### config.mk
export PLATFORM = asap7
export DESIGN_NAME = cp0
export DESIGN_NICKNAME = d
export VERILOG_FILES = /design/src/rtl/cp0_pkg.sv /design/src/rtl/cp0.sv
export SDC_FILE = /design/constraint.sdc
export NUM_CORES = 1
export LEC_CHECK = 0
export ABC_AREA = 1
export BUFFER_PORTS_ARGS = -buffer_cell BUFx3_ASAP7_75t_R
export CORE_ASPECT_RATIO = 1.5
export CORE_UTILIZATION = 48
export CORNER = WC
export CTS_CLUSTER_DIAMETER = 25
export CTS_CLUSTER_SIZE = 28
export DETAILED_ROUTE_END_ITERATION = 10
export GPL_TIMING_DRIVEN = 0
export PLACE_DENSITY = 0.82
export SYNTH_ARGS = -nofsm -noshare
export SYNTH_HDL_FRONTEND = slang
export SYNTH_SLANG_ARGS = --single-unit
### constraint.sdc
# times in ps, capacitances in fF
create_clock -name clk -period 360 [get_ports clk]
set_input_delay 18 -clock clk [delete_from_list [all_inputs] [get_ports clk]]
set_output_delay 18 -clock clk [all_outputs]
set_load 3 [all_outputs]
### src/rtl/cp0_pkg.sv
// cp0_pkg -- shared constants for the coprocessor-0 exception/interrupt unit.
//   Register numbers addressed by mfc0/mtc0, exception codes written into
//   Cause.ExcCode, and the bit-field positions of SR and Cause.
package cp0_pkg;

  // Register numbers
  localparam logic [4:0] REG_SR    = 5'd12;
  localparam logic [4:0] REG_CAUSE = 5'd13;
  localparam logic [4:0] REG_EPC   = 5'd14;
  localparam logic [4:0] REG_PRID  = 5'd15;

  // Exception codes
  localparam logic [4:0] EXC_INT     = 5'd0;
  localparam logic [4:0] EXC_ADEL    = 5'd4;
  localparam logic [4:0] EXC_ADES    = 5'd5;
  localparam logic [4:0] EXC_SYSCALL = 5'd8;
  localparam logic [4:0] EXC_RI      = 5'd10;
  localparam logic [4:0] EXC_OV      = 5'd12;

  // SR fields
  localparam int SR_IE    = 0;
  localparam int SR_EXL   = 1;
  localparam int SR_IM_LO = 10;
  localparam int SR_IM_HI = 15;

  // Cause fields
  localparam int CAUSE_EXC_LO = 2;
  localparam int CAUSE_EXC_HI = 6;
  localparam int CAUSE_IP_LO  = 10;
  localparam int CAUSE_IP_HI  = 15;
  localparam int CAUSE_BD     = 31;

endpackage

### src/rtl/cp0.sv
// cp0 -- coprocessor-0 exception/interrupt unit, sits at the M stage.
//   Holds SR, Cause and EPC; raises req to flush the pipeline and redirect
//   fetch to the handler; serves mfc0 (A1/Dout), mtc0 (A2/Din/WE) and eret
//   (EXLClr/EPCOut).
// Ports:
//   clk, reset     single clock, synchronous active-high reset
//   A1             mfc0 read register number
//   A2, Din, WE    mtc0 write register number, data, enable
//   VPC, BDIn      victim PC and branch-delay-slot flag of the M instruction
//   ExcCodeIn      synchronous exception code (0 = none)
//   HWInt          interrupt lines: [0] tc0, [1] tc1, [2] external
//   EXLClr         eret in M
//   Dout           read data for A1 (combinational, no forwarding)
//   EPCOut         current EPC, the eret target
//   Req            take exception/interrupt this cycle
// Configuration macro: CP0_PRID_EN -- when defined, register 15 reads
//   PRID_VALUE; otherwise it reads 0 like any unimplemented number.
module cp0
  import cp0_pkg::*;
#(
  parameter logic [31:0] PRID_VALUE = 32'h0000_4D49
) (
  input  logic        clk,
  input  logic        reset,
  input  logic [4:0]  A1,
  input  logic [4:0]  A2,
  input  logic [31:0] Din,
  input  logic        WE,
  input  logic [31:0] VPC,
  input  logic        BDIn,
  input  logic [4:0]  ExcCodeIn,
  input  logic [5:0]  HWInt,
  input  logic        EXLClr,
  output logic [31:0] Dout,
  output logic [31:0] EPCOut,
  output logic        Req
);

  // Architectural state
  logic [5:0]  im;
  logic        exl;
  logic        ie;
  logic        bd;
  logic [5:0]  ip;
  logic [4:0]  exc_code;
  logic [31:0] epc;

  logic        int_req;
  logic        exc_req;
  logic [31:0] sr_word;
  logic [31:0] cause_word;

  // EXL masks both sources, so a handler can never be re-entered.
  assign int_req = (|(HWInt & im)) & ie & ~exl;
  assign exc_req = (ExcCodeIn != EXC_INT) & ~exl;
  assign Req     = int_req | exc_req;

  always_comb begin
    sr_word                      = '0;
    sr_word[SR_IM_HI:SR_IM_LO]   = im;
    sr_word[SR_EXL]              = exl;
    sr_word[SR_IE]               = ie;
  end

  always_comb begin
    cause_word                            = '0;
    cause_word[CAUSE_BD]                  = bd;
    cause_word[CAUSE_IP_HI:CAUSE_IP_LO]   = ip;
    cause_word[CAUSE_EXC_HI:CAUSE_EXC_LO] = exc_code;
  end

`ifndef CP0_PRID_EN
  // PRID_VALUE is only consumed when the PRId register is compiled in.
  logic unused_prid;
  assign unused_prid = ^PRID_VALUE;
`endif

  always_comb begin
    Dout = '0;
    case (A1)
      REG_SR:    Dout = sr_word;
      REG_CAUSE: Dout = cause_word;
      REG_EPC:   Dout = epc;
`ifdef CP0_PRID_EN
      REG_PRID:  Dout = PRID_VALUE;
`endif
      default:   Dout = '0;
    endcase
  end

  assign EPCOut = epc;

  always_ff @(posedge clk) begin
    if (reset) begin
      im       <= '0;
      exl      <= 1'b0;
      ie       <= 1'b0;
      bd       <= 1'b0;
      ip       <= '0;
      exc_code <= '0;
      epc      <= '0;
    end else begin
      ip <= HWInt;
      if (Req) begin
        // The M instruction is flushed, so any concurrent mtc0 or eret is dropped.
        exl      <= 1'b1;
        exc_code <= int_req ? EXC_INT : ExcCodeIn;
        bd       <= BDIn;
        epc      <= BDIn ? (VPC - 32'd4) : VPC;
      end else begin
        if (EXLClr) begin
          exl <= 1'b0;
        end
        if (WE) begin
          case (A2)
            REG_SR: begin
              im  <= Din[SR_IM_HI:SR_IM_LO];
              exl <= Din[SR_EXL];
              ie  <= Din[SR_IE];
            end
            REG_EPC: epc <= Din;
            default: ;
          endcase
        end
      end
    end
  end

endmodule

# After elaboration in Yosys (flattened, before gate mapping)
# Index checks and enable logic that the tools add are counted.
[totals]
register_bits = 52
input_bits = 90
output_inout_bits = 65
wordCells = 36
[op_classes]
n_addsub = 1
n_eq_ne = 5
n_mux = 10
bitwise_logic = 7
reduce_logical = 6
[ops]
columns = ["cell", "n"]
rows = [
  ["32-bit two-way mux", 4],
  ["32-bit one-hot mux with 3 select lines", 1],
  ["32-bit by 3-bit subtractor with 32-bit output, second input constant", 1],
  ["5-bit by 4-bit equality test with 1-bit output, second input constant", 5],
  ["6-bit bitwise AND", 1],
  ["6-bit OR reduction", 1],
  ["5-bit two-way mux", 1],
  ["5-bit nonzero test", 1],
  ["1-bit two-way mux", 4],
  ["2-bit nonzero test", 2],
  ["1-bit bitwise AND", 3],
  ["3-bit AND reduction", 1],
  ["1-bit NOT", 2],
  ["2-bit AND reduction", 1],
  ["1-bit bitwise OR", 1],
]

# Longest topological paths before layout
# Gate-level depths: netlist of the first run.
[depth]
depth_word = 7
mapped_depth = 10
mapped_depth_nobuf = 9

# Least setup slack after synthesis of the first run
# OpenSTA, ideal clock, no wires.
[synth_timing]
path_kind = "reg-to-reg"
from = "register im[0]"
to = "register im[1]"
setup_ps = 30.0
t_arrival_ps = 377.9
t_required_ps = 330.0
setup_slack_ps = -47.8
path_stages_with_launch = 11
n_path_buf = 1
period_less_slack_ps = 407.8
cell_sequence = "DFFHQNx1 -> INVx1 -> NAND2x1 -> NAND3x1 -> NOR2x1 -> INVx1 -> AOI21x1 -> NAND2x2 -> BUFx12f -> OAI21x1 -> AOI21x1"
[synth_between]
elab_chain_len = 7
[synth_rtl]
columns = ["item", "line", "rtl"]
rows = [
  ["from (decl)", "cp0.sv:40", "logic [5:0] im;"],
  ["from (signal assigned)", "cp0.sv:117", "im <= Din[SR_IM_HI:SR_IM_LO];"],
  ["6-bit bitwise AND", "cp0.sv:54", "assign int_req = (|(HWInt & im)) & ie & ~exl;"],
  ["6-bit OR reduction", "cp0.sv:54", ""],
  ["1-bit bitwise AND (2 in a row)", "cp0.sv:54", ""],
  ["1-bit bitwise OR", "cp0.sv:56", "assign Req = int_req | exc_req;"],
  ["1-bit NOT (no source line)", "n/a", ""],
  ["3-bit AND reduction (no source line)", "n/a", ""],
]
# Every way passes these cells.
# A chain may end at the register's enable or synchronous reset.

# Worst setup path in the final report of the first run
[layout_timing]
from = "register im[4]"
to = "register epc[23] (netlist: EPCOut[23])"
[layout_between]
elab_chain_len = 7
elab_cells_between_ends = 9
classes_between = "mux: 1; bitwise: 4; reduce/logical: 4"
[layout_rtl]
columns = ["item", "line", "rtl"]
rows = [
  ["6-bit bitwise AND (*)", "cp0.sv:54", ""],
  ["6-bit OR reduction (*)", "cp0.sv:54", ""],
  ["1-bit bitwise AND (*) (2 in a row)", "cp0.sv:54", ""],
  ["1-bit bitwise OR (*)", "cp0.sv:56", ""],
  ["2-bit nonzero test (no source line)", "n/a", ""],
  ["2-bit AND reduction (no source line)", "n/a", ""],
  ["to (signal assigned)", "cp0.sv:109", "epc <= BDIn ? (VPC - 32'd4) : VPC;"],
  ["to (signal assigned)", "cp0.sv:121", "REG_EPC: epc <= Din;"],
  ["to (decl)", "cp0.sv:46", "logic [31:0] epc;"],
]
# Mark *: on every way between the ends. The rest lies on a longest branch, timed or not.

==> flow_summary.json, run 1 <==
{
  "htreeDepth": 2,
  "synth_nets": 644,
  "overflow": 0,
  "core_um2": 123,
  "violations": "negative setup slack",
  "max_stage_delay_ps": 87,
  "clock_latency_ps": 86,
  "cpMaxStageDelayCell": "DFFHQNx1",
  "min-delay-path-class": "input port to flop",
  "dp_hpwl_um": 1370,
  "postRouteAntennaNets": 0,
  "diodes": 0,
  "drt-vias-per-instance": 6.15,
  "cp_common_cell": "AOI21x1",
  "worstHoldPathCells": 4,
  "cts_root_buffer": "BUFx4",
  "num_rows": 50,
  "rsz0062_at_grt": "true",
  "area_delta_synth_final_pct": 46.0,
  "timing.fmax_mhz": 2410,
  "layout_common_cells": "161 x BUFx3, 110 x BUFx2, 100 x INVx1",
  "fp.dieW_um": 11.2,
  "cts_sinks": 52,
  "chipHeight_um": 15.8,
  "grt_pass1_vias": 5775,
  "rrSetupSlack_ps": -55,
  "yosys_warnings": 1,
  "slew_headroom": 0.622,
  "numPortBuffers": 153,
  "clockBufferDepth": 2,
  "power-per-cell-area_nw_per_um2": 4510,
  "min_period_ps": 415,
  "final_util": 0.720,
  "grt_pass1_wl_um": 2710,
  "layout.nets": 914,
  "dr.pass1.iters": 4,
  "drt_drc_violations_left": 0,
  "grt_max_degree": 16,
  "drv_cap": 0,
  "path_class": "flop to flop",
  "synth_top_flop_cell": "DFFHQNx1",
  "rr_startpoint": "im[4]$_SDFFE_PP0P_",
  "min_from": "VPC[13]",
  "setup_viol": 42,
  "synthAdderAreaFrac": 0,
  "layout-drive-gt1-share": 0.474,
  "drv_slew": 0,
  "worstReg2RegEnd": "EPCOut[23]$_SDFFE_PP0P_",
  "tritoncts": "done",
  "wirelength_um": 1760,
  "vias": 5687,
  "ys_async_sr_fraction": 0,
  "worst-path-max-fanout": 5,
  "start_util": 0.493,
  "worstMarginPinSlew_ps": 121,
  "synthSimpleGateAreaFrac": 0.346,
  "synth_area_per_cell_um2": 0.110,
  "crit_path_start_kind": "flop",
  "numCtsBuffers": 5,
  "ir_drop_uv": 1990,
  "min_to": "EPCOut[13]$_SDFFE_PP0P_",
  "hold_viol": 0,
  "cp_data_arrival_time_ps": 479,
  "cp_cell_sequence": "OR2x2 > NAND3x1 > NOR2x1 > INVx1 > AOI21x1 > BUFx3 > BUFx6f > OR3x1 > AOI21x1",
  "worstSetupEndpointType": "flop",
  "clk_pin_slew_worst_paths_ps": 44,
  "yosysTopAreaCell": "DFFHQNx1",
  "reg2reg_depth": 9,
  "synth_xor_area_frac": 0.0290,
  "period_share": 1.15,
  "worst_slack_ps": -54.6,
  "layout_commonest_cell": "BUFx3",
  "synth_cells": 554,
  "syn-cell-area_um2": 60.8,
  "finClkSkew_ps": 5.93,
  "ys_seq_area_frac": 0.250,
  "wl_per_cell_um": 1.90,
  "netlist.area_leader.share": 0.250,
  "io_pins": 155,
  "synth-compound-area-share": 0.259,
  "grt_usage": 0.121,
  "dr.first_iter.drc_count": 56,
  "gp_congestion": 0.563,
  "synth_cell_type_count": 34,
  "outcome": "complete, but fails checks",
  "ys_ff_latch": 52,
  "cp_data_required_time_ps": 425,
  "dieArea_um2": 176,
  "netlist_top_cells_area": "DFFHQNx1 25%, NAND2x1 9.4%, NOR2x1 9.4%, OAI21x1 7.3%, INVx1 7.2%",
  "tns_ps": -1538,
  "p_leak_nw": 1190,
  "synth_comb_area_leader": "simple AND/OR/NAND/NOR gates"
}
## power breakdown
group	switching (W)	internal, W	total, W
sequential	0.00000473	0.000146	0.000151
clock	0.0000435	0.0000475	0.0000911
combinational	0.0000786	0.0000782	0.000158
total	0.000127	0.000272	0.000400
## how the worst max path moves through the flow
stage | startpoint | to | slack (ps) | depth (start not counted)
final | im[4]$_SDFFE_PP0P_ | EPCOut[23]$_SDFFE_PP0P_ | -55 | 9
after CTS | im[1]$_SDFFE_PP0P_ | EPCOut[23]$_SDFFE_PP0P_ | -53 | 9
after global routing | im[5]$_SDFFE_PP0P_ | EPCOut[18]$_SDFFE_PP0P_ | -65 | 10
after global placement | im[0]$_SDFFE_PP0P_ | im[0]$_SDFFE_PP0P_ | -85 | 10
after detailed placement | im[0]$_SDFFE_PP0P_ | im[0]$_SDFFE_PP0P_ | -88 | 10
after floorplan | im[0]$_SDFFE_PP0P_ | im[1]$_SDFFE_PP0P_ | -47 | 10
## registers in the layout, indices dropped and copies added (netlist names)
signal	cells
EPCOut	32
ie	1
ip	6
im	6
exl	1
exc_code	5
bd	1
## layout make-up
type                       instances  area, um2
fill                             617       34.5
multi-input combinational        372       38.9
sequential                        52       15.2
tap                              100       2.92
inverter                         102       4.52
clock buffer                       8       1.14
buffer                            29       3.16
timing repair buffer             262       22.9
## critical path: cells and delay by family, from the launching register on
kind	cells	cell delay [ps]
compound gates	2	54
buf+inv	3	102
flops	1	87
simple gates	4	146
## Yosys cell counts (7+ instances only)
cell	n
AND2x2	37
AND3x1	14
AO21x1	27
AO32x1	8
AOI21x1	34
BUFx2	21
DFFHQNx1	52
INVx1	100
NAND2x1	65
NAND3x1	10
NOR2x1	65
NOR2x2	10
OA21x2	24
OAI21x1	38
XOR2x2	7
## repair_timing
item / CTS / global route
gates resized for setup: 27 / 9
pin swaps: 18 / 6
cloned: 4 / 1
hold endpoints to repair: 49 / 2
setup buffers: 23 / 3
hold buffers: 77 / 2
endpoints found under the setup margin: 42 / 42
## metal layers
layer  wire, um  vias up  share of wire  global-route usage
M2          498     2925           0.28               0.217
M7            0        -              0                   0
M3          997      373           0.57               0.296
M6            0        0              0                   0
M4          167      101          0.095              0.0255
M5           95        0          0.054              0.0379
M1            -     2288              -                   -
## per-stage QoR
step | power [W] | worst slack, ps | hold WS [ps] | instances | area, um2
final | 0.000400 | -54.6 | 0.0101 | 925 | 88.7
after floorplan | 0.000241 | -47.2 | 24.8 | 554 | 61.4
after CTS | 0.000395 | -53.0 | 0.813 | 919 | 87.8
after global routing | 0.000410 | -65.0 | 0.566 | 925 | 88.7
after global placement | 0.000287 | -85.3 | 50.8 | 807 | 77.7
after detailed placement | 0.000289 | -87.6 | 52.1 | 807 | 77.7
## cell families (layout without fill, tap and decap cells)
family / Yosys count / in the layout
xor+xnor: 11 / 11
compound gates: 141 / 141
flops: 52 / 52
simple gates: 219 / 220
buf+inv: 131 / 401
Note: power is estimated with default switching activity, not from simulation.
==> run 2, diff against run 1 <==
CORE_ASPECT_RATIO = 0.7   (was 1.5)
MAX_ROUTING_LAYER = M5   (was unset)
==> flow_summary.json, run 2 (synthesis results as in run 1) <==
{
  "outcome": "complete, but fails checks",
  "violations": "negative hold slack, negative setup slack",
  "clk_pin_slew_worst_paths_ps": 46,
  "path_class": "flop to flop",
  "wirelength_um": 1790,
  "crit_path_start_kind": "flop",
  "numPortBuffers": 153,
  "p_leak_nw": 1170,
  "final_util": 0.711,
  "core_um2": 123,
  "grt_pass1_vias": 5674,
  "start_util": 0.494,
  "pre_cts_ws_ps": -89.4,
  "finClkSkew_ps": 6.24,
  "worstReg2RegEnd": "bd$_SDFFE_PP0P_",
  "min_from": "VPC[15]",
  "cp_data_required_time_ps": 428,
  "numCtsBuffers": 5,
  "grt_pass1_wl_um": 2790,
  "dr.pass1.iters": 3,
  "clockBufferDepth": 2,
  "p_total_w": 0.000401,
  "rr_startpoint": "im[2]$_SDFFE_PP0P_",
  "layout.nets": 916,
  "cts_sinks": 52,
  "area_delta_synth_final_pct": 43.8,
  "io_pins": 155,
  "hold_viol": 1,
  "drv_slew": 0,
  "min_period_ps": 419,
  "layout_common_cells": "156 x BUFx3, 121 x BUFx2, 100 x INVx1",
  "worst-path-max-fanout": 4,
  "grt_max_degree": 16,
  "diodes": 0,
  "worstMarginPinSlew_ps": 125,
  "tritoncts": "done",
  "overflow": 0,
  "wl_per_cell_um": 1.99,
  "drt_drc_violations_left": 0,
  "drv_cap": 0,
  "fp.dieW_um": 15.4,
  "layout_commonest_cell": "BUFx3",
  "chipHeight_um": 11.4,
  "slew_headroom": 0.610,
  "htreeDepth": 2,
  "rrSetupSlack_ps": -59,
  "gp_congestion": 0.651,
  "setup_viol": 42,
  "clock_latency_ps": 87,
  "hold_slack_ps": -0.00740,
  "dp_hpwl_um": 1360,
  "ir_drop_uv": 2750,
  "layout-drive-gt1-share": 0.478,
  "grt_usage": 0.159,
  "reg2reg_depth": 10,
  "worstSetupEndpointType": "flop",
  "dr.first_iter.drc_count": 94,
  "postRouteAntennaNets": 0,
  "timing.fmax_mhz": 2380,
  "rsz0062_at_grt": "true",
  "min_to": "EPCOut[15]$_SDFFE_PP0P_",
  "power-per-cell-area_nw_per_um2": 4590,
  "dieArea_um2": 176,
  "min-delay-path-class": "input port to flop",
  "period_share": 1.17,
  "num_rows": 34,
  "fill_cells": 617,
  "cp_data_arrival_time_ps": 487,
  "largest_reg_flops": 32,
  "vias": 5821,
  "cts_root_buffer": "BUFx4",
  "worst_slack_ps": -59.5,
  "worstHoldPathCells": 4,
  "drt-vias-per-instance": 6.50
}
-- run 2: stage by stage --
step	TNS (ps)	instance area, um2	std cells
2_1_floorplan	-881	61.4	554
4_1_cts	-1899	86.5	885
3_3_place_gp	-2459	76.8	775
6_report	-1747	87.4	895
5_1_grt	-2445	87.4	895
3_5_place_dp	-2563	76.8	775
-- run 2: area by class of cell --
cell class,instances,area [um2],area share
clock buffers,8,1.14,0.0130
flip-flops and latches,52,15.2,0.174
inverters,102,4.52,0.0517
repair buffers,265,22.5,0.258
well taps,68,1.98,0.0227
multi-input cells,371,38.9,0.445
plain buffers,29,3.16,0.0362
-- run 2: worst max-delay path by stage --
stage	slack (ps)	startpoint	end
after CTS	-61	im[4]$_SDFFE_PP0P_	Req
final	-59	im[2]$_SDFFE_PP0P_	bd$_SDFFE_PP0P_
after global routing	-76	im[2]$_SDFFE_PP0P_	bd$_SDFFE_PP0P_
after floorplan	-47	im[0]$_SDFFE_PP0P_	im[1]$_SDFFE_PP0P_
after detailed placement	-89	im[0]$_SDFFE_PP0P_	EPCOut[23]$_SDFFE_PP0P_
after global placement	-88	im[0]$_SDFFE_PP0P_	im[0]$_SDFFE_PP0P_
-- run 2: what timing repair did --
item	in CTS	in global routing
endpoints found under the setup margin	42	47
hold endpoints to repair	50	3
hold buffers	79	3
setup buffers	20	7
pin swaps	12	8
gates resized for setup	17	6
gates cloned	3	0
-- run 2: where the power goes --
group          internal [W]  leakage (nW)  switching, W  total (W)
registers          0.000146           146    0.00000461   0.000151
logic             0.0000781          1000     0.0000781   0.000157
clock network     0.0000476          21.0     0.0000450  0.0000926
-- run 2: layer usage --
layer | share of wire | routed length [um] | up-vias | track usage
M4 | 0.12 | 222 | 91 | 0.0393
M1 | - | - | 2291 | -
M7 | 0 | 0 | - | -
M5 | 0.044 | 79 | 0 | 0.0347
M3 | 0.45 | 802 | 444 | 0.230
M2 | 0.38 | 681 | 2995 | 0.292
M6 | 0 | 0 | 0 | -
-- run 2: worst max-delay path, cell delays in order (launching register included) --
cell and delay [ps]:
DFFHQNx1 90, INVx1 21, AOI22x1 25, NAND2x1 21, NOR2x1 28, INVx1 25
AOI21x1 52, BUFx6f 50, BUFx6f 27, OA21x2 28, OA21x2 31
==> run 3, diff against run 2 <==
RECOVER_POWER = 100   (was unset)
==> flow_summary.json, run 3 (synthesis results as in run 1) <==
{
  "numCtsBuffers": 5,
  "grt_usage": 0.159,
  "rrSetupSlack_ps": -61,
  "worstReg2RegEnd": "bd$_SDFFE_PP0P_",
  "tns_ps": -1821,
  "hold_viol": 1,
  "vias": 5821,
  "drt_drc_violations_left": 0,
  "outcome": "complete, but fails checks",
  "power-per-cell-area_nw_per_um2": 4590,
  "slew_headroom": 0.610,
  "core_um2": 123,
  "htreeDepth": 2,
  "dr.pass1.iters": 3,
  "min_to": "EPCOut[19]$_SDFFE_PP0P_",
  "pre_cts_ws_ps": -89.4,
  "drt-vias-per-instance": 6.50,
  "layout_common_cells": "178 x BUFx2, 100 x INVx1, 99 x BUFx3",
  "drv_slew": 0,
  "clock_latency_ps": 88,
  "dp_hpwl_um": 1360,
  "gp_congestion": 0.651,
  "rr_startpoint": "im[2]$_SDFFE_PP0P_",
  "layout.nets": 916,
  "dr.first_iter.drc_count": 88,
  "postRouteAntennaNets": 0,
  "num_rows": 34,
  "overflow": 0,
  "clk_pin_slew_worst_paths_ps": 48,
  "dieArea_um2": 176,
  "worst_slack_ps": -60.6,
  "worstHoldPathCells": 4,
  "setup_viol": 42,
  "path_class": "flop to flop",
  "cp_data_required_time_ps": 427,
  "violations": "negative hold slack, negative setup slack",
  "diodes": 0,
  "ir_drop_uv": 2750,
  "cts_root_buffer": "BUFx4",
  "p_leak_nw": 1120,
  "worst-path-max-fanout": 4,
  "grt_pass1_vias": 5674,
  "min_period_ps": 421,
  "wl_per_cell_um": 1.99,
  "grt_max_degree": 16,
  "area_delta_synth_final_pct": 42.4,
  "layout-drive-gt1-share": 0.478,
  "wirelength_um": 1780,
  "fp.dieW_um": 15.4,
  "period_share": 1.17,
  "io_pins": 155,
  "layout_commonest_cell": "BUFx2",
  "reg2reg_depth": 10,
  "hold_slack_ps": -0.323,
  "min_from": "VPC[19]",
  "crit_path_start_kind": "flop",
  "timing.fmax_mhz": 2380,
  "drv_cap": 0,
  "cp_data_arrival_time_ps": 488,
  "finClkSkew_ps": 7.20,
  "grt_pass1_wl_um": 2790,
  "rsz0062_at_grt": "true",
  "largest_reg_flops": 32,
  "worstMarginPinSlew_ps": 125,
  "start_util": 0.494,
  "p_total_w": 0.000398,
  "chipHeight_um": 11.4,
  "numPortBuffers": 153,
  "worstSetupEndpointType": "flop",
  "tritoncts": "done",
  "min-delay-path-class": "input port to flop",
  "clockBufferDepth": 2,
  "cts_sinks": 52
}
-- run 3: metrics by stage --
step                area (um2)  instances   util
global route              86.5        895  0.704
CTS                       86.5        885  0.704
finish                    86.5        895  0.704
detailed placement        76.8        775  0.625
global placement          76.8        775  0.625
floorplan                 61.4        554      -
-- run 3: final cells by class --
cell class,instances,area (um2)
sequential,52,15.2
tap,68,1.98
fill,642,36.4
clock buffer,8,1.14
inverter,102,4.52
timing repair buffer,265,21.7
multi-input combinational,371,38.9
buffer,29,3.16
-- run 3: report_power, final --
group          total [W]  switching (W)  internal, W
Clock          0.0000927      0.0000451    0.0000476
Sequential      0.000151     0.00000463     0.000146
Combinational   0.000154      0.0000778    0.0000750
Total           0.000398       0.000128     0.000269
-- run 3: timing repair --
action,CTS,global route
gates cloned,3,0
setup endpoints to repair,42,47
resized for setup,17,6
pin swaps,12,8
setup buffers,20,7
hold buffers,79,3
hold endpoints to repair,50,3
-- run 3: worst max path at each step --
| stage | start | endpoint | slack [ps] | cells past startpoint |
|---|---|---|---|---|
| 3_3_place_gp | im[0]$_SDFFE_PP0P_ | im[0]$_SDFFE_PP0P_ | -88 | 10 |
| 4_1_cts | im[4]$_SDFFE_PP0P_ | Req | -61 | 7 |
| 5_1_grt | im[2]$_SDFFE_PP0P_ | bd$_SDFFE_PP0P_ | -76 | 10 |
| 2_1_floorplan | im[0]$_SDFFE_PP0P_ | im[1]$_SDFFE_PP0P_ | -47 | 10 |
| 6_report | im[2]$_SDFFE_PP0P_ | bd$_SDFFE_PP0P_ | -61 | 10 |
| 3_5_place_dp | im[0]$_SDFFE_PP0P_ | EPCOut[23]$_SDFFE_PP0P_ | -89 | 9 |
-- run 3: metal layers --
metal,up-vias,wire length [um],track usage,part of all wire
M7,-,0,-,0
M6,0,0,-,0
M5,0,78,0.0347,0.044
M4,97,223,0.0393,0.13
M3,466,799,0.230,0.45
M2,2967,678,0.292,0.38
M1,2291,-,-,-
-- run 3: worst max-delay path, cell delays in order (launching register included) --
cell      delay (ps)
DFFHQNx1          90
INVx1             21
AOI22x1           25
NAND2x1           21
NOR2x1            28
INVx1             24
AOI21x1           52
BUFx6f            50
BUFx6f            27
OA21x2            28
OA21x2            31
